The PDK used here is IHP SG13G2 with a modified .lib file: the timing, capacitance and power values were changed, while the .lef, .gds and wire RC files are unchanged. All results below are for the modified .lib, and differ from what the original PDK gives.

**src/rtl/av_config_sequencer.sv**
```systemverilog
// Walks an external table of 16-bit codec register words and sends each one as a
// 3-byte write on the av_config 2-wire bus, retrying NACKed entries.
module av_config_sequencer #(
   parameter int         CLK_HZ     = 50_000_000,
   parameter int         I2C_HZ     = 100_000,
   parameter logic [6:0] DEV_ADDR   = 7'h1A,
   parameter int         NUM_REGS   = 11,
   parameter int         MAX_RETRY  = 3,
   parameter bit         AUTO_START = 1'b1
) (
   input  logic        clk,
   input  logic        reset,
   input  logic        start,
   output logic [3:0]  tbl_addr,
   input  logic [15:0] tbl_data,
   output logic        scl_o,
   output logic        sda_oe,
   input  logic        sda_i,
   output logic        busy,
   output logic        done,
   output logic        ack_err
);

   localparam int              DIV       = CLK_HZ / (4 * I2C_HZ);
   localparam int              QW        = (DIV > 1) ? $clog2(DIV) : 1;
   localparam logic [QW-1:0]   DIV_M1    = QW'(DIV - 1);
   localparam logic [3:0]      LAST_ADDR = 4'(NUM_REGS - 1);
   localparam int              RW        = $clog2(MAX_RETRY + 2);
   localparam logic [RW-1:0]   RETRY_MAX = RW'(MAX_RETRY);

   typedef enum logic [2:0] {IDLE, LOAD, START, BITS, STOP, GAP, DONE} state_t;

   state_t          state, state_n;
   logic [QW-1:0]   qcnt;
   logic [1:0]      q;
   logic [23:0]     shreg;
   logic [3:0]      bit_idx;
   logic [1:0]      byte_idx;
   logic            nack;
   logic            failed;
   logic [RW-1:0]   rcnt;
   logic            qtick, phase_end, ack_slot, start_ok, abort;

   assign qtick     = (qcnt == DIV_M1);
   assign phase_end = qtick && (q == 2'd3);
   assign ack_slot  = (bit_idx == 4'd8);
   assign start_ok  = (state == IDLE) && start;
   assign abort     = (state == STOP) && phase_end && failed && (rcnt == RETRY_MAX);

   always_ff @(posedge clk) begin
      if (reset) state <= AUTO_START ? LOAD : IDLE;
      else       state <= state_n;
   end

   always_comb begin
      state_n = state;
      case (state)
         IDLE:    if (start) state_n = LOAD;
         LOAD:    state_n = START;
         START:   if (phase_end) state_n = BITS;
         BITS:    if (phase_end && ack_slot && (nack || byte_idx == 2'd2)) state_n = STOP;
         STOP:    if (phase_end) state_n = abort ? IDLE : GAP;
         GAP:     if (phase_end) state_n = (!failed && tbl_addr == LAST_ADDR) ? DONE : LOAD;
         DONE:    state_n = IDLE;
         default: state_n = IDLE;
      endcase
   end

   // Bus levels are a pure decode of registered state, so they only move on quarter boundaries.
   always_comb begin
      scl_o  = 1'b1;
      sda_oe = 1'b0;
      case (state)
         START: begin
            scl_o  = (q != 2'd3);
            sda_oe = (q != 2'd0);
         end
         BITS: begin
            scl_o  = (q == 2'd1) || (q == 2'd2);
            sda_oe = !ack_slot && !shreg[23];
         end
         STOP: begin
            scl_o  = (q != 2'd0);
            sda_oe = (q == 2'd0) || (q == 2'd1);
         end
         default: ;
      endcase
   end

   always_ff @(posedge clk) begin
      if (reset || state == IDLE || state == LOAD || state == DONE) begin
         qcnt <= '0;
         q    <= 2'd0;
      end else if (qtick) begin
         qcnt <= '0;
         q    <= q + 2'd1;
      end else begin
         qcnt <= qcnt + 1'b1;
      end
   end

   always_ff @(posedge clk) begin
      if (reset) begin
         bit_idx  <= 4'd0;
         byte_idx <= 2'd0;
      end else if (state == LOAD) begin
         bit_idx  <= 4'd0;
         byte_idx <= 2'd0;
      end else if (state == BITS && phase_end) begin
         if (ack_slot) begin
            bit_idx  <= 4'd0;
            byte_idx <= byte_idx + 2'd1;
         end else begin
            bit_idx  <= bit_idx + 4'd1;
         end
      end
   end

   // Shift register and ACK sample carry no reset: they are always reloaded/resampled before use.
   always_ff @(posedge clk) begin
      if (state == LOAD)
         shreg <= {DEV_ADDR, 1'b0, tbl_data};
      else if (state == BITS && phase_end && !ack_slot)
         shreg <= {shreg[22:0], 1'b0};
      if (state == BITS && q == 2'd1 && qtick && ack_slot)
         nack <= sda_i;
   end

   always_ff @(posedge clk) begin
      if (reset) begin
         tbl_addr <= 4'd0;
         rcnt     <= '0;
         failed   <= 1'b0;
         busy     <= 1'b0;
         done     <= 1'b0;
         ack_err  <= 1'b0;
      end else begin
         busy <= (state_n != IDLE);
         if (start_ok) begin
            tbl_addr <= 4'd0;
            rcnt     <= '0;
            done     <= 1'b0;
            ack_err  <= 1'b0;
         end
         if (state == LOAD)
            failed <= 1'b0;
         if (state == BITS && phase_end && ack_slot)
            failed <= nack;
         if (state == STOP && phase_end && failed && !abort)
            rcnt <= rcnt + 1'b1;
         if (abort)
            ack_err <= 1'b1;
         // A failed write falls through GAP back to LOAD with the same index.
         if (state == GAP && phase_end && !failed && tbl_addr != LAST_ADDR) begin
            tbl_addr <= tbl_addr + 4'd1;
            rcnt     <= '0;
         end
         if (state == DONE)
            done <= 1'b1;
      end
   end

endmodule

```
**config.mk**
```make
export PLATFORM = ihp-sg13g2
export DESIGN_NAME = av_config_sequencer
export DESIGN_NICKNAME = d
export VERILOG_FILES = /design/src/rtl/av_config_sequencer.sv
export SDC_FILE = /design/constraint.sdc
export NUM_CORES = 1
export LEC_CHECK = 0
export ABC_AREA = 1
export BUFFER_PORTS_ARGS = -buffer_cell sg13g2_buf_2
export CAP_MARGIN = 40
export CORE_AREA = 17 17 106 144
export CTS_CLUSTER_DIAMETER = 50
export DETAILED_ROUTE_END_ITERATION = 8
export DIE_AREA = 0 0 123 161
export HOLD_SLACK_MARGIN = 0.06
export LIB_FILES = /design/modified/sg13g2_stdcell_typ_1p20V_25C.lib
export PLACE_DENSITY = 0.66
export SLEW_MARGIN = 0
export SYNTH_ARGS = -nofsm -noshare
export SYNTH_HDL_FRONTEND = slang
export SYNTH_SLANG_ARGS = --single-unit
```
**constraint.sdc**
```tcl
create_clock -name clk -period 3.4 [get_ports clk]
set_input_delay 0.17 -clock clk [delete_from_list [all_inputs] [get_ports clk]]
set_output_delay 0.17 -clock clk [all_outputs]
set_load 0.03 [all_outputs]
```
**ihp-sg13g2_excerpts/config.mk**
```make
# Excerpt of ihp-sg13g2/config.mk
# The design's config.mk overrides what is set with ?=.
export DONT_USE_CELLS += \
sg13g2_lgcp_1 \
sg13g2_sighold \
sg13g2_slgcp_1 \
sg13g2_dfrbp_2
export CORE_MARGIN ?= 17.5
export PLACE_DENSITY ?= 0.65
export MIN_ROUTING_LAYER    ?= Metal2
export MAX_ROUTING_LAYER    ?= Metal5
```
**ihp-sg13g2_excerpts/tech.lef**
```lef
# Excerpt of ihp-sg13g2/lef/sg13g2_tech.lef
LAYER Metal2
  TYPE ROUTING ;
  DIRECTION VERTICAL ;
  PITCH 0.48 ;
  WIDTH 0.20 ;
END Metal2
LAYER Metal3
  TYPE ROUTING ;
  DIRECTION HORIZONTAL ;
  PITCH 0.42 ;
  WIDTH 0.20 ;
END Metal3
LAYER Metal4
  TYPE ROUTING ;
  DIRECTION VERTICAL ;
  PITCH 0.48 ;
  WIDTH 0.20 ;
END Metal4
LAYER Metal5
  TYPE ROUTING ;
  DIRECTION HORIZONTAL ;
  PITCH 0.42 ;
  WIDTH 0.20 ;
END Metal5
# Excerpt of ihp-sg13g2/lef/sg13g2_stdcell.lef
SITE CoreSite
  CLASS CORE ;
  SIZE 0.48 BY 3.78 ;
END CoreSite
```
**ihp-sg13g2_excerpts/setRC.tcl**
```tcl
# Excerpt of ihp-sg13g2/setRC.tcl
# kohm/um and pF/um, for estimates until the routed wires are extracted.
set_layer_rc -layer Metal2 -resistance 2.53519E-03 -capacitance 1.69121E-04
set_layer_rc -layer Metal3 -resistance 1.54329E-03 -capacitance 1.82832E-04
set_layer_rc -layer Metal4 -resistance 6.31424E-04 -capacitance 1.66454E-04
set_layer_rc -layer Metal5 -resistance 6.84051E-04 -capacitance 8.57431E-05
set_wire_rc -signal -resistance 2.07259E-03 -capacitance 1.73072E-04
set_wire_rc -clock -resistance 2.48603E-03 -capacitance 1.44812E-04
```
**ihp-sg13g2_excerpts/modified/cells.lib**
```liberty
/* modified .lib (not the original values) */
/* Excerpt of the modified library that the flow read. It holds, for a selection of cell families,
   the type with the most instances after synthesis (run 1). Some cells of the worst setup path
   after synthesis (run 1) are included. Delay tables are given for some arcs of that path, cut to
   the rows and columns near its slews and loads. Where several tables fit an arc's edges, the
   slowest sets its delay; tables that set no delay on this path are left out. Further tables are
   examples, with their first few index points only. Everything else is left out. */
/* /design/modified/sg13g2_stdcell_typ_1p20V_25C.lib (modified) */
library (sg13g2_stdcell_typ_1p20V_25C) {
  delay_model : table_lookup;
  capacitive_load_unit (1,pf);
  leakage_power_unit : "1pW";
  time_unit : "1ns";
  voltage_unit : "1V";
  input_threshold_pct_fall : 50;
  input_threshold_pct_rise : 50;
  nom_voltage : 1.2;
  output_threshold_pct_fall : 50;
  output_threshold_pct_rise : 50;
  slew_lower_threshold_pct_fall : 20;
  slew_lower_threshold_pct_rise : 20;
  slew_upper_threshold_pct_fall : 80;
  slew_upper_threshold_pct_rise : 80;
  power_lut_template (POWER_7x7ds1) {
    variable_1 : input_transition_time;
    variable_2 : total_output_net_capacitance;
  }
  lu_table_template (TIMING_DELAY_7x7ds1) {
    variable_1 : input_net_transition;
    variable_2 : total_output_net_capacitance;
  }
  power_lut_template (passive_POWER_7x1ds1) {
    variable_1 : input_transition_time;
  }
  cell (sg13g2_a21oi_1) {
    area : 9.072;
    cell_leakage_power : 59.528;
    pin (Y) {
      direction : "output";
      function : "!((A1*A2)+B1)";
      timing () {
        related_pin : "B1";
        timing_sense : negative_unate;
        timing_type : combinational;
        when : "(A1 * !A2)";
        cell_rise (TIMING_DELAY_7x7ds1) {
          index_1 ("0.0186, 0.0966, 0.174");
          index_2 ("0.001, 0.0234, 0.039");
          values ( \
            "0.0433668, 0.174324, 0.263091", \
            "0.0700447, 0.208857, 0.297866", \
            "0.0863015, 0.241789, 0.331726" \
          );
        }
      }
    }
    pin (A1) {
      direction : "input";
      capacitance : 0.00274267;
    }
    pin (A2) {
      direction : "input";
      capacitance : 0.00277504;
    }
    pin (B1) {
      direction : "input";
      capacitance : 0.00261924;
    }
  }
  cell (sg13g2_buf_1) {
    area : 7.2576;
    cell_leakage_power : 60.6744;
    pin (X) {
      direction : "output";
      function : "A";
    }
    pin (A) {
      direction : "input";
      capacitance : 0.00212759;
    }
  }
  cell (sg13g2_buf_2) {
    area : 9.072;
    pin (X) {
      direction : "output";
      function : "A";
      timing () {
        related_pin : "A";
        timing_sense : positive_unate;
        timing_type : combinational;
        cell_rise (TIMING_DELAY_7x7ds1) {
          index_1 ("0.0966, 0.174");
          index_2 ("0.001, 0.0468, 0.078");
          values ( \
            "0.0963137, 0.169665, 0.214693", \
            "0.121265, 0.196142, 0.241239" \
          );
        }
      }
    }
    pin (A) {
      direction : "input";
      capacitance : 0.0024621;
    }
  }
  cell (sg13g2_dfrbpq_1) {
    area : 48.9888;
    cell_leakage_power : 224.627;
    pin (Q) {
      direction : "output";
      function : "IQ";
      timing () {
        related_pin : "CLK";
        timing_sense : non_unate;
        timing_type : rising_edge;
        cell_rise (TIMING_DELAY_7x7ds1) {
          index_1 ("0.0186, 0.0966, 0.174");
          index_2 ("0.001, 0.0234");
          values ( \
            "0.154749, 0.21934", \
            "0.191944, 0.257105", \
            "0.217356, 0.282398" \
          );
        }
      }
    }
    pin (CLK) {
      direction : "input";
      capacitance : 0.00224344;
      internal_power () {
        rise_power (passive_POWER_7x1ds1) {
          index_1 ("0.0186, 0.0966");
          values ( \
            "0.0111573, 0.0107671" \
          );
        }
      }
    }
    pin (D) {
      direction : "input";
      capacitance : 0.00114989;
    }
    pin (RESET_B) {
      direction : "input";
      capacitance : 0.00412019;
    }
    ff (IQ,IQN) {
      clear : "RESET_B'";
      clocked_on : "CLK";
      next_state : "D";
    }
  }
  cell (sg13g2_inv_1) {
    area : 5.4432;
    cell_leakage_power : 29.6115;
    pin (Y) {
      direction : "output";
      function : "!(A)";
      internal_power () {
        related_pin : "A";
        rise_power (POWER_7x7ds1) {
          index_1 ("0.0186, 0.0966");
          index_2 ("0.001, 0.0234");
          values ( \
            "0.00194351, 0.00249924", \
            "0.00194294, 0.00218989" \
          );
        }
      }
    }
    pin (A) {
      direction : "input";
      capacitance : 0.00235131;
    }
  }
  cell (sg13g2_inv_2) {
    area : 7.2576;
    pin (Y) {
      direction : "output";
      function : "!(A)";
      timing () {
        related_pin : "A";
        timing_sense : negative_unate;
        timing_type : combinational;
        cell_rise (TIMING_DELAY_7x7ds1) {
          index_1 ("0.0186, 0.0966, 0.174");
          index_2 ("0.001, 0.0468");
          values ( \
            "0.017703, 0.0834591", \
            "0.0333269, 0.125449", \
            "0.0409132, 0.158504" \
          );
        }
      }
    }
    pin (A) {
      direction : "input";
      capacitance : 0.0046534;
    }
  }
  cell (sg13g2_nand2_1) {
    area : 7.2576;
    cell_leakage_power : 59.3093;
    pin (Y) {
      direction : "output";
      function : "!(A*B)";
      timing () {
        related_pin : "A";
        timing_sense : negative_unate;
        timing_type : combinational;
        cell_fall (TIMING_DELAY_7x7ds1) {
          index_1 ("0.0186, 0.0966");
          index_2 ("0.001, 0.0234");
          values ( \
            "0.0343702, 0.141522", \
            "0.0603416, 0.188783" \
          );
        }
      }
      internal_power () {
        related_pin : "B";
        rise_power (POWER_7x7ds1) {
          index_1 ("0.0186, 0.0966");
          index_2 ("0.001, 0.0234, 0.039");
          values ( \
            "0.00220587, 0.00237271, 0.0023448", \
            "0.00203336, 0.00221878, 0.00222465" \
          );
        }
      }
    }
    pin (A) {
      direction : "input";
      capacitance : 0.0026262;
    }
    pin (B) {
      direction : "input";
      capacitance : 0.00271009;
    }
  }
  cell (sg13g2_nor2_1) {
    area : 7.2576;
    cell_leakage_power : 41.4618;
    pin (Y) {
      direction : "output";
      function : "!(A+B)";
    }
    pin (A) {
      direction : "input";
      capacitance : 0.00264539;
    }
    pin (B) {
      direction : "input";
      capacitance : 0.00253958;
    }
  }
  cell (sg13g2_nor2_2) {
    area : 10.8864;
    pin (Y) {
      direction : "output";
      function : "!(A+B)";
      timing () {
        related_pin : "B";
        timing_sense : negative_unate;
        timing_type : combinational;
        cell_rise (TIMING_DELAY_7x7ds1) {
          index_1 ("0.0186, 0.0966, 0.174");
          index_2 ("0.001, 0.0234, 0.039");
          values ( \
            "0.0543566, 0.173805, 0.253706", \
            "0.0902736, 0.233174, 0.314869", \
            "0.108756, 0.282823, 0.371744" \
          );
        }
      }
    }
    pin (A) {
      direction : "input";
      capacitance : 0.00504889;
    }
    pin (B) {
      direction : "input";
      capacitance : 0.00487576;
    }
  }
  cell (sg13g2_o21ai_1) {
    area : 9.072;
    cell_leakage_power : 53.1888;
    pin (Y) {
      direction : "output";
      function : "!((A1+A2)*B1)";
      timing () {
        related_pin : "A2";
        timing_sense : negative_unate;
        timing_type : combinational;
        cell_fall (TIMING_DELAY_7x7ds1) {
          index_1 ("0.0186, 0.0966, 0.174");
          index_2 ("0.001, 0.0234");
          values ( \
            "0.07196, 0.244622", \
            "0.114495, 0.308796", \
            "0.137746, 0.361703" \
          );
        }
      }
    }
    pin (A1) {
      direction : "input";
      capacitance : 0.00252866;
    }
    pin (A2) {
      direction : "input";
      capacitance : 0.00250545;
    }
    pin (B1) {
      direction : "input";
      capacitance : 0.00240722;
    }
  }
  cell (sg13g2_tiehi) {
    area : 7.2576;
    cell_leakage_power : 28.4524;
    pin (L_HI) {
      direction : "output";
      function : "1";
    }
  }
  cell (sg13g2_xnor2_1) {
    area : 14.5152;
    cell_leakage_power : 146.075;
    pin (Y) {
      direction : "output";
      function : "!(A^B)";
      timing () {
        related_pin : "A";
        timing_sense : non_unate;
        timing_type : combinational;
        cell_rise (TIMING_DELAY_7x7ds1) {
          index_1 ("0.0186, 0.0966, 0.174");
          index_2 ("0.001, 0.0234");
          values ( \
            "0.0630995, 0.216241", \
            "0.0950478, 0.253556", \
            "0.114895, 0.285786" \
          );
        }
      }
    }
    pin (A) {
      direction : "input";
      capacitance : 0.00562179;
    }
    pin (B) {
      direction : "input";
      capacitance : 0.00508831;
    }
  }
}
```
The following results are with the modified .lib, not the original.
# ---- Word level (Yosys, flattened, before mapping)
# Index checks and enable logic that the tools add are counted.
dict set report totals {
  regBits 54
  mem_bits_ro 0
  wordCells 101
  memories 0
  latch_bits 0
  ramBits 0
  inputBits 20
  out_inout_bits 9
}
dict set report op_classes {
  n_mul 0
  reduce_logical 43
  bitwise 0
  eq_ne 16
  n_mux 22
  magnitude_cmp 0
  addsub 6
  n_div 0
  shift 0
}
# cell n
set op_table {}
lappend op_table {{2-to-1 mux 16 bit} 2}
lappend op_table {{2-to-1 mux 3 bit} 9}
lappend op_table {{logical AND 1 bit} 19}
lappend op_table {{one-hot mux 3 bit (6 select lines)} 1}
lappend op_table {{nonzero test 2 bit} 7}
lappend op_table {{2-to-1 mux 4 bit} 3}
lappend op_table {{equality test 3 x 2 -> 1 bit, second input constant} 3}
lappend op_table {{equality test 3 bit, second input constant} 3}
lappend op_table {{adder 4 x 1 -> 4 bit, second input constant} 2}
lappend op_table {{equality test 4 bit, second input constant} 2}
lappend op_table {{adder 7 x 1 -> 7 bit, second input constant} 1}
lappend op_table {{equality test 7 bit, second input constant} 1}
lappend op_table {{equality test 2 bit, second input constant} 3}
lappend op_table {{logical OR 1 bit} 6}
lappend op_table {{one-hot mux 1 bit (3 select lines)} 2}
lappend op_table {{OR reduction 2 bit} 3}
lappend op_table {{2-to-1 mux 1 bit} 5}
lappend op_table {{adder 2 x 1 -> 2 bit, second input constant} 2}
lappend op_table {{zero test 1 bit} 4}
lappend op_table {{!= test 4 bit, second input constant} 1}
lappend op_table {{adder 3 x 1 -> 3 bit, second input constant} 1}
lappend op_table {{equality test 3 x 1 -> 1 bit, second input constant} 1}
lappend op_table {{zero test 3 bit} 1}
lappend op_table {{nonzero test 3 bit} 1}
lappend op_table {{4 further kinds} 4}

# ---- Logic depth before layout (Yosys ltp)
# Gate-level depths: netlist (run 1).
dict set report logic_depth {
  depth_word 9
  ltp_mapped 14
}

# ---- Least setup slack after synthesis (run 1)
# Ideal clock, no wire load.
dict set report synth_path {
  kind {register -> register}
  start {register qcnt[2]}
  end {register shreg[19]}
  path_slack_ps 2132
  setup_ps 124
  stages_incl_launch_ff 12
  t_arrival_ps 1145
  path_buffers 1
  synth_period_minus_slack_ps 1268
  path_cell_list {dfrbpq_1 -> nand2_1 -> inv_1 -> nand2_1 -> inv_1 -> nand3_1 -> inv_2 -> nand2_2 -> nor2_2 -> buf_2 -> o21ai_1 -> a21oi_1}
}
dict set report synth_between {
  elab_chain_len 4
}
# element line_no
set synth_rtl {}
lappend synth_rtl {{from (decl)} 34} ;# logic [QW-1:0] qcnt;
lappend synth_rtl {{from (signal assigned)} 98} ;# qcnt <= qcnt + 1'b1;
lappend synth_rtl {{equality test 7 bit} 44} ;# assign qtick = (qcnt == DIV_M1);
lappend synth_rtl {{logical AND 1 bit} 45} ;# assign phase_end = qtick && (q == 2'd3);
lappend synth_rtl {{logical AND 1 bit (2 in a row)} 123} ;# else if (state == BITS && phase_end && !ack_slot)
lappend synth_rtl {{to (signal assigned)} 122} ;# shreg <= {DEV_ADDR, 1'b0, tbl_data};
lappend synth_rtl {{to (signal assigned)} 124} ;# shreg <= {shreg[22:0], 1'b0};
lappend synth_rtl {{to (decl)} 36} ;# logic [23:0] shreg;
# Every way passes these cells.
# A chain may end at the register's enable or synchronous reset.

# ---- Worst setup path in the final report (run 1)
dict set report layout_path {
  start {register qcnt[2]}
  end {register shreg[13]}
}
dict set report layout_between {
  elab_chain_len 5
}
# element line_no
set layout_rtl {}
lappend layout_rtl {{equality test 7 bit} 44}
lappend layout_rtl {{logical AND 1 bit} 45}
lappend layout_rtl {{logical AND 1 bit (2 in a row)} 123}
lappend layout_rtl {{nonzero test 2 bit (no line)} n/a}
# Every way passes these cells.

# ---- The excerpt's cells in the synthesized netlist (run 1)
# cell n total_area_um2
set synth_cell_usage {}
lappend synth_cell_usage {inv_1 85 462.7}
lappend synth_cell_usage {nand2_1 57 413.7}
lappend synth_cell_usage {dfrbpq_1 54 2645.4}
lappend synth_cell_usage {a21oi_1 40 362.9}
lappend synth_cell_usage {o21ai_1 25 226.8}
lappend synth_cell_usage {nor2_1 21 152.4}
lappend synth_cell_usage {buf_1 6 43.5}
lappend synth_cell_usage {buf_2 3 27.2}
lappend synth_cell_usage {xnor2_1 2 29.0}
lappend synth_cell_usage {nor2_2 1 10.9}
lappend synth_cell_usage {inv_2 1 7.3}
lappend synth_cell_usage {tiehi 1 7.3}
lappend synth_cell_usage {{other types (9)} 67 663.5}
lappend synth_cell_usage {total 363 5052.6}

# ---- Slew, load and delay along the worst setup path after synthesis (run 1)
# Ideal clock, no wire load.
dict set report synth_launch {
  kind {register -> register}
  launch_clk_at_ns 0.0000
}
# cell arc edges input_slew_ns load_cap_pF cell_delay_ns
set synth_arcs {}
lappend synth_arcs {dfrbpq_1 CLK->Q rise->rise 0.0000 0.0077 0.1652}
lappend synth_arcs {nand2_1 B->Y rise->fall 0.0424 0.0023 0.0550}
lappend synth_arcs {inv_1 A->Y fall->rise 0.0324 0.0053 0.0368}
lappend synth_arcs {nand2_1 A->Y rise->fall 0.0321 0.0048 0.0576}
lappend synth_arcs {inv_1 A->Y fall->rise 0.0477 0.0053 0.0413}
lappend synth_arcs {nand3_1 A->Y rise->fall 0.0349 0.0123 0.1359}
lappend synth_arcs {inv_2 A->Y fall->rise 0.1425 0.0160 0.0729}
lappend synth_arcs {nand2_2 A->Y rise->fall 0.0596 0.0096 0.0682}
lappend synth_arcs {nor2_2 B->Y fall->rise 0.0545 0.0178 0.1686}
lappend synth_arcs {buf_2 A->X rise->rise 0.1656 0.0273 0.1614}
lappend synth_arcs {o21ai_1 A2->Y rise->fall 0.0721 0.0026 0.1142}
lappend synth_arcs {a21oi_1 B1->Y fall->rise 0.0872 0.0011 0.0677}
dict set report synth_path_end {
  t_arrival_ns 1.1447
  required_time_ns 3.2765
  path_slack_ns 2.1317
}

The following results are with the modified .lib, not the original.
==> results of run 1 <==
==> cell type report <==
cell class / count / area share (%)
Sequential cell: 54 / 45.4
Multi-Input combinational cell: 212 / 31.5
Inverter: 86 / 8.07
Timing Repair Buffer: 40 / 5.85
Clock inverter: 2 / 0.187
Tie cell: 54 / 6.73
Clock buffer: 9 / 2.24
==> cells in the final DEF (no fill, tap or decap) <==
cell type	synthesis	layout
dfrbpq_1	54	54
nand2b_1	10	10
xnor2_1	2	2
o21ai_1	25	25
inv_2	1	1
a22oi_1	14	14
a21oi_1	40	40
nand4_1	2	2
nand2_1	57	57
a221oi_1	1	1
buf_4	0	9
tiehi	1	54
inv_1	85	87
buf_1	6	12
nor2_1	21	21
nand3_1	33	33
nor3_1	3	3
buf_2	3	28
nand3b_1	1	1
nor2_2	1	1
nand2_2	2	2
==> state kept, by name, indices dropped and copies added, names as in the netlist <==
name,count
failed,1
byte_idx,2
ack_err,1
nack,1
busy,1
bit_idx,4
shreg,24
q,2
done,1
qcnt,7
state,3
rcnt,3
tbl_addr,4
==> kinds of logic after synthesis <==
group	share of synthesized area (%)
other cells	0.144
buf+inv	11.2
compound gates	15.0
xor+xnor	0.575
flops	52.4
simple gates	20.8
==> worst reg2reg max path, stage by stage, from the launching register on <==
cell,delay [ns]
dfrbpq_1,0.19
nand2_1,0.06
inv_1,0.05
nand2_1,0.09
inv_1,0.06
nand3_1,0.18
inv_2,0.09
nand2_2,0.08
nor2_2,0.20
buf_1,0.20
buf_1,0.19
a22oi_1,0.09
o21ai_1,0.10
==> where the power goes <==
group          switching [mW]  total (mW)  internal (mW)
sequential            0.00981       0.937          0.927
combinational          0.0831       0.145         0.0621
clock                   0.118       0.240          0.122
==> per-layer routing <==
metal | up-vias | wire, µm | GRT usage [%]
Metal5 | - | 0 | 0
Metal4 | 0 | 97 | 0
Metal3 | 28 | 2890 | 7.84
Metal2 | 962 | 4770 | 16.1
Metal1 | 1334 | - | -
==> path summary, 6_finish.rpt <==
check | cells past startpoint | startpoint | endpoint
hold / removal | 2 | reset | tbl_addr[1]
setup reg to reg | 12 | qcnt[2] | shreg[13]
hold reg to reg | 2 | shreg[15] | shreg[16]
setup / recovery | 12 | qcnt[2] | shreg[13]
==> per-stage QoR <==
stage	hold WS [ns]	cell area [µm²]	power [mW]	utilization (%)	std cells
after CTS	0.0907	5830	1.33	52.9	457
after detailed placement	0.275	5680	1.09	51.6	446
after global placement	0.269	5680	1.09	51.6	446
after global routing	0.0702	5830	1.38	52.9	457
final	0.101	5830	1.32	52.9	457
after floorplan	0.259	5440	1.06	-	416
==> flow_metrics.env, run 1 <==
export IMPL_outcome="complete, no violations"
export IMPL_dr_pass1_iters=4
export IMPL_synthMostInstantiatedCell="inv_1"
export IMPL_finalWorstSetupSlack_ns=1.67
export IMPL_avgSynthCellArea_um2=13.9
export IMPL_numPortBuffers=28
export IMPL_hp_class="in -> reg"
export IMPL_num_tap_cells=0
export IMPL_cp_start_kind="flip-flop"
export IMPL_rsz0062_at_grt="false"
export IMPL_relSlewSlack_pct=84.0
export IMPL_ctsHoldBuffers=0
export IMPL_clkTransAtPathRegs_ns=0.05
export IMPL_cts_tree="built"
export IMPL_die_w_um=123
export IMPL_grt_max_degree=9
export IMPL_ant_nets=0
export IMPL_area_delta_synth_final_pct=15.3
export IMPL_critPathMaxStageDelay_ns=0.20
export IMPL_via_per_inst=5.09
export IMPL_r2r_slack_ns=1.67
export IMPL_finalCriticalPeriod_ns=1.73
export IMPL_htreeDepth=3
export IMPL_final_seq_area_um2=2650
export IMPL_setup_viol=0
export IMPL_wl_um=7750
export IMPL_die_h_um=161
export IMPL_maxCapViolCount=0
export IMPL_crit_family="simple AND/OR/NAND/NOR gates"
export IMPL_critPathKind="reg -> reg"
export IMPL_synth_seq_cells=54
export IMPL_setup_tns_ns=0
export IMPL_synth_common_cells="inv_1, nand2_1, dfrbpq_1"
export IMPL_cts_root_buffer="buf_4"
export IMPL_finalMaxSlewViolations=0
export IMPL_clock_fmax_mhz=578
export IMPL_synth_cell_types=21
export IMPL_synthFlopType="dfrbpq_1"
export IMPL_end_kind="flip-flop"
export IMPL_rows=33
export IMPL_dpl_hpwl_um=6180
export IMPL_wl_per_cell_um=17.0
export IMPL_synth_area_leader_cell="dfrbpq_1"
export IMPL_pre_cts_ws_ns=1.68
export IMPL_vias=2324
export IMPL_crit_required_ns=3.48
export IMPL_finClkSkew_ns=0.00353
export IMPL_synth_area_leaders="dfrbpq_1, inv_1, nand2_1"
export IMPL_cp_cell_sequence="nand2_1 -> inv_1 -> nand2_1 -> inv_1 -> nand3_1 -> inv_2 -> nand2_2 -> nor2_2 -> buf_1 -> buf_1 -> a22oi_1 -> o21ai_1"
export IMPL_ys_seq_area_share_pct=52.4
export IMPL_cts_sinks=54
export IMPL_drt_iter0_drc=87
export IMPL_antenna_cells=0
export IMPL_grtUsageTotal_pct=5.69
export IMPL_tightest_slew_ns=0.401
export IMPL_die_area_um2=19800
export IMPL_numCtsBuffers=9
export IMPL_layout_nets=477
export IMPL_syn_inst=363
export IMPL_grt_pass1_vias=2309
export IMPL_cts_path_max_buffers=2
export IMPL_layout_drive_gt1_share_pct=8.97
export IMPL_ir_worst_vdd_v=0.00341
export IMPL_gp_congestion=0.489
export IMPL_p_leak_nw=166
export IMPL_overflow=0
export IMPL_grt_antenna_before_repair=0
export IMPL_nFillCells=670
export IMPL_slowest_stage="nor2_2"
export IMPL_cts_setup_buffers=0
export IMPL_multiInputGateArea_um2=1840
export IMPL_clock_latency_ns=0.23
export IMPL_finalHoldViolations=0
export IMPL_drc_errors=0
export IMPL_crit_buf_inv=5
export IMPL_syn_area_um2=5050
export IMPL_crit_fanout=8
export IMPL_cp_arrival_ns=1.81
export IMPL_drv_fanout=0
export IMPL_core_area_um2=11000
export IMPL_ios=29
export IMPL_min_period_over_period_pct=50.9
export IMPL_grt_pass1_wl_um=13100
export IMPL_cts_resized=0
export IMPL_start_util_pct=45.9
export IMPL_powerDensity_nw_per_um2=227
export IMPL_synth_warnings=1
export IMPL_synth_top_area_share_pct=52.4
(Power assumes the default switching activity.)
==> run 2: changes to the inputs <==
==> constraint.sdc (replaced) <==
create_clock -name clk -period 1.6 [get_ports clk]
set_input_delay 0.08 -clock clk [delete_from_list [all_inputs] [get_ports clk]]
set_output_delay 0.08 -clock clk [all_outputs]
set_load 0.03 [all_outputs]
The following results are with the modified .lib, not the original.
==> run 2 against run 1 <==
- critical path type unchanged
- clock skew is 0.00085 ns lower
- highest routed layer unchanged
- die area stayed put
- flip-flop and latch count stayed put
- fmax is 21% higher
- final cell count is 2.6% higher
- register-to-register slack worse by 1.5 ns
- design area is 2.8% higher
- critical endpoint is now shreg[7]
- worst hold slack worse by 0.017 ns
==> flow_metrics.env, run 2 (same netlist as run 1, synthesis figures left out) <==
export IMPL_outcome="complete, no violations"
export IMPL_crit_required_ns=1.68
export IMPL_final_common_cell="inv_1"
export IMPL_seq_power_share_pct=70.4
export IMPL_start_util_pct=45.9
export IMPL_numPortBuffers=28
export IMPL_rsz0062_at_grt="false"
export IMPL_grt_pass1_wl_um=13300
export IMPL_end_kind="flip-flop"
export IMPL_die_area_um2=19800
export IMPL_ios=29
export IMPL_dpl_hpwl_um=6290
export IMPL_rr_startpoint="qcnt[2]"
export IMPL_finalMaxSlewViolations=0
export IMPL_wl_um=7910
export IMPL_dpl_cell_area_um2=5760
export IMPL_clock_latency_ns=0.23
export IMPL_drc_errors=0
export IMPL_cp_arrival_ns=1.51
export IMPL_reg_top3="shreg x24, qcnt x7"
export IMPL_internal_power_mw=2.37
export IMPL_grt_pass1_vias=2348
export IMPL_powerDensity_nw_per_um2=472
export IMPL_p_leak_nw=164
export IMPL_area_delta_synth_final_pct=18.5
export IMPL_cts_root_buffer="buf_4"
export IMPL_switching_share_pct=16.0
export IMPL_hp_class="in -> reg"
export IMPL_relSlewSlack_pct=91.2
export IMPL_largest_reg_flops=24
export IMPL_setup_viol=0
export IMPL_vias=2378
export IMPL_cts_sinks=54
export IMPL_gp_congestion=0.491
export IMPL_clock_fmax_mhz=699
export IMPL_top_register="shreg"
export IMPL_min_from="tbl_data[5]"
export IMPL_finClkSkew_ns=0.00268
export IMPL_finalWorstSetupSlack_ns=0.170
export IMPL_min_period_over_period_pct=89.4
export IMPL_stdcell_area_um2=5990
export IMPL_setup_tns_ns=0
export IMPL_finalCriticalPeriod_ns=1.43
export IMPL_htreeDepth=3
export IMPL_wl_per_cell_um=16.9
export IMPL_core_area_um2=11000
export IMPL_cts_path_max_buffers=2
export IMPL_die_h_um=161
export IMPL_cp_start_kind="flip-flop"
export IMPL_grt_antenna_before_repair=0
export IMPL_maxCapViolCount=0
export IMPL_post_route_util_pct=54.3
export IMPL_overflow=0
export IMPL_numCtsBuffers=9
export IMPL_cts_tree="built"
export IMPL_power_total_mw=2.83
export IMPL_finalHoldViolations=0
export IMPL_via_per_inst=5.07
export IMPL_layout_drive_gt1_share_pct=10.4
export IMPL_crit_fanout=8
export IMPL_ir_worst_vdd_v=0.00568
export IMPL_pre_cts_ws_ns=0.124
export IMPL_dr_pass1_iters=4
export IMPL_p_clk_share_pct=18.1
export IMPL_clkTransAtPathRegs_ns=0.05
export IMPL_num_tap_cells=0
export IMPL_grt_max_degree=9
export IMPL_route_metal3_wl_um=2880
export IMPL_wl_metal4_um=345
export IMPL_layout_nets=489
export IMPL_p_sw_mw=0.453
export IMPL_tightest_slew_ns=0.219
export IMPL_combPwrFrac_pct=11.4
export IMPL_critPathKind="reg -> reg"
export IMPL_drv_fanout=0
export IMPL_grtUsageTotal_pct=5.70
export IMPL_drt_iter0_drc=84
export IMPL_layout_common_cells="inv_1, nand2_1, dfrbpq_1, tiehi, a21oi_1"
export IMPL_rows=33
export IMPL_critical_path_startpoint="qcnt[2]"
export IMPL_wl_metal2_um=4680
export IMPL_ant_nets=0
export IMPL_die_w_um=123
export IMPL_antenna_cells=0
run 2: worst max-delay path: stages (launching register included):
cell and delay (ns):
dfrbpq_1 0.19, nand2_1 0.06, inv_1 0.04, nand2_1 0.07
inv_1 0.05, nand3_1 0.11, inv_2 0.08, nand2_2 0.07
nor2_2 0.11, buf_4 0.14, buf_8 0.09, buf_2 0.11
a22oi_1 0.06, o21ai_1 0.09
run 2: per-layer routing:
layer | up-vias | GRT usage [%] | share of wire, %
Metal1 | 1356 | - | -
Metal2 | 974 | 16.5 | 59
Metal3 | 48 | 7.52 | 36
Metal4 | 0 | 0 | 4.4
Metal5 | - | 0 | 0
run 2: area by class of cell:
| type | count | area [µm²] |
|---|---|---|
| Multi-Input combinational cell | 212 | 1840 |
| Clock buffer | 9 | 131 |
| Sequential cell | 54 | 2650 |
| Clock inverter | 2 | 10.9 |
| Inverter | 86 | 472 |
| Fill cell | 659 | 5030 |
| Tie cell | 54 | 392 |
| Timing Repair Buffer | 52 | 494 |
run 2: worst paths after layout:
path          endpoint  slack, ns  depth (start not counted)
max           shreg[7]       0.17                         13
min           shreg[5]       0.08                          3
max reg2reg   shreg[7]       0.17                         13
min reg2reg  shreg[16]       0.29                          2
run 2: repair_timing:
item,CTS,global route
resized for setup,0,5
setup endpoints to repair,0,22
endpoints found under the hold margin,5,0
setup buffers,0,0
hold buffers,4,0
run 2: stage by stage:
step,cells,hold WS [ns]
2_1_floorplan,416,0.177
3_3_place_gp,454,0.248
4_1_cts,469,0.0682
6_report,469,0.0839
5_1_grt,469,0.0635
3_5_place_dp,454,0.254
run 2: power by group through the flow:
stage,combinational (mW),sequential (mW),clock [mW]
2_1_floorplan,0.230,2.01,0
3_3_place_gp,0.309,2.01,0
3_5_place_dp,0.315,2.02,0
4_1_cts,0.325,1.99,0.541
5_1_grt,0.370,1.99,0.591
6_report,0.323,1.99,0.512
==> run 3: changes to the inputs <==
--- a/config.mk
+++ b/config.mk
@@ -14,8 +14,9 @@
 export DIE_AREA = 0 0 123 161
 export HOLD_SLACK_MARGIN = 0.06
 export LIB_FILES = /design/modified/sg13g2_stdcell_typ_1p20V_25C.lib
-export PLACE_DENSITY = 0.66
+export PLACE_DENSITY = 0.75
 export SLEW_MARGIN = 0
 export SYNTH_ARGS = -nofsm -noshare
 export SYNTH_HDL_FRONTEND = slang
 export SYNTH_SLANG_ARGS = --single-unit
+export TNS_END_PERCENT = 5
==> constraint.sdc (replaced) <==
create_clock -name clk -period 1.3 [get_ports clk]
set_input_delay 0.065 -clock clk [delete_from_list [all_inputs] [get_ports clk]]
set_output_delay 0.065 -clock clk [all_outputs]
set_load 0.03 [all_outputs]
The following results are with the modified .lib, not the original.
==> run 3 against run 2 <==
- non-clock buffer count up 35
- critical path depth down 2
- fmax up 4.0%
- setup slack worse by 0.24 ns
- via count up 7.7%
- die area unchanged
- sequential share of layout area down 3.7 points
- the run now ends with setup timing unresolved
- routed wire length up 11%
- design area up 9.4%
==> flow_metrics.env, run 3 (same netlist as run 1, synthesis figures left out) <==
export IMPL_outcome="complete, but fails checks"
export IMPL_violations="setup timing"
export IMPL_crit_required_ns=1.41
export IMPL_numPortBuffers=28
export IMPL_relSlewSlack_pct=90.0
export IMPL_r2r_slack_ns=-0.07
export IMPL_layout_drive_gt1_share_pct=15.7
export IMPL_antenna_cells=0
export IMPL_cts_sinks=54
export IMPL_finalHoldViolations=0
export IMPL_die_area_um2=19800
export IMPL_end_kind="flip-flop"
export IMPL_num_tap_cells=0
export IMPL_cp_start_kind="flip-flop"
export IMPL_pre_cts_ws_ns=-0.0637
export IMPL_grt_antenna_before_repair=0
export IMPL_area_delta_synth_final_pct=29.6
export IMPL_final_seq_area_um2=2650
export IMPL_largest_reg_flops=24
export IMPL_start_util_pct=45.9
export IMPL_clkTransAtPathRegs_ns=0.05
export IMPL_dpl_hpwl_um=6460
export IMPL_cts_tree="built"
export IMPL_top_layer="Metal4"
export IMPL_drt_iter0_drc=147
export IMPL_rows=33
export IMPL_final_common_cell="inv_1"
export IMPL_tightest_slew_ns=0.251
export IMPL_dr_pass1_iters=4
export IMPL_setup_viol=24
export IMPL_cp_arrival_ns=1.49
export IMPL_powerDensity_nw_per_um2=543
export IMPL_overflow=0
export IMPL_wl_per_cell_um=17.4
export IMPL_clock_latency_ns=0.24
export IMPL_finalWorstSetupSlack_ns=-0.0747
export IMPL_htreeDepth=3
export IMPL_crit_end="shreg[16]"
export IMPL_hold_slack_ns=0.0723
export IMPL_vias=2562
export IMPL_ant_nets=0
export IMPL_drv_fanout=0
export IMPL_min_period_over_period_pct=106
export IMPL_layout_common_cells="inv_1, tiehi, dfrbpq_1"
export IMPL_cts_path_max_buffers=2
export IMPL_grt_pass1_vias=2589
export IMPL_die_h_um=161
export IMPL_power_total_mw=3.56
export IMPL_wl_um=8770
export IMPL_layout_nets=524
export IMPL_top_register="shreg"
export IMPL_via_per_inst=5.08
export IMPL_multiInputGateArea_um2=1910
export IMPL_finalMaxSlewViolations=0
export IMPL_wl_metal4_um=170
export IMPL_gp_congestion=0.484
export IMPL_finalNonFillerCells=504
export IMPL_cts_root_buffer="buf_4"
export IMPL_worstReg2RegEnd="shreg[16]"
export IMPL_die_w_um=123
export IMPL_numCtsBuffers=9
export IMPL_nFillCells=601
export IMPL_grtUsageTotal_pct=6.34
export IMPL_critPathKind="reg -> reg"
export IMPL_clock_fmax_mhz=727
export IMPL_maxCapViolCount=0
export IMPL_ios=29
export IMPL_crit_fanout=7
export IMPL_critical_path_startpoint="qcnt[1]"
export IMPL_hp_class="in -> reg"
export IMPL_rr_worst_depth=11
export IMPL_post_route_util_pct=59.4
export IMPL_wl_metal2_um=5460
export IMPL_grt_max_degree=9
export IMPL_p_leak_nw=155
export IMPL_dp_cells=467
export IMPL_drc_errors=0
export IMPL_rr_startpoint="qcnt[1]"
export IMPL_finalCriticalPeriod_ns=1.37
export IMPL_grt_pass1_wl_um=14600
export IMPL_finClkSkew_ns=0.00582
export IMPL_reg_top3="shreg x24, qcnt x7"
export IMPL_route_metal3_wl_um=3140
export IMPL_worst_hold_path_num_cells=3
export IMPL_core_area_um2=11000
export IMPL_rsz0062_at_grt="true"
export IMPL_ir_worst_vdd_v=0.00580
-- run 3: power breakdown --
group | switching, mW | internal, mW
clock network | 0.313 | 0.319
logic | 0.242 | 0.232
registers | 0.0269 | 2.43
-- run 3: cell type report --
| type | instances | share of cell area [%] |
|---|---|---|
| Tie cell | 54 | 5.99 |
| Multi-Input combinational cell | 212 | 29.1 |
| Clock buffer | 9 | 2.00 |
| Clock inverter | 2 | 0.166 |
| Sequential cell | 54 | 40.5 |
| Inverter | 86 | 7.45 |
| Timing Repair Buffer | 87 | 14.8 |
-- run 3: worst min path at each step --
| stage | from | endpoint |
|---|---|---|
| after global placement | sda_i | nack |
| after global routing | tbl_data[9] | shreg[9] |
| final | tbl_data[1] | shreg[1] |
| after CTS | tbl_data[14] | shreg[14] |
| after detailed placement | sda_i | nack |
| after floorplan | sda_i | nack |
-- run 3: what timing repair did --
item / in CTS / in global routing
hold buffers: 13 / 2
pin swaps: 6 / 7
setup buffers: 10 / 1
hold endpoints to repair: 16 / 2
setup endpoints to repair: 26 / 48
gates resized for setup: 19 / 23
-- run 3: critical path: stages, from the launching register on --
cell      delay (ns)
dfrbpq_2        0.20
inv_4           0.03
nand3_1         0.11
inv_1           0.07
nand3_1         0.14
inv_2           0.06
nand2_2         0.06
nor2_2          0.16
buf_8           0.14
buf_1           0.09
o21ai_1         0.12
a21oi_1         0.08
-- run 3: routing by layer --
metal / GRT usage, % / vias to the layer above
Metal1: - / 1421
Metal4: 0 / 0
Metal2: 18.4 / 1098
Metal3: 8.33 / 43
Metal5: 0 / -
-- run 3: metrics by stage --
step | setup TNS (ns) | area [µm²]
5_1_grt | -7.58 | 6550
3_5_place_dp | -0.840 | 5870
3_3_place_gp | -0.129 | 5870
2_1_floorplan | 0 | 5440
6_report | -0.578 | 6550
4_1_cts | -0.136 | 6400
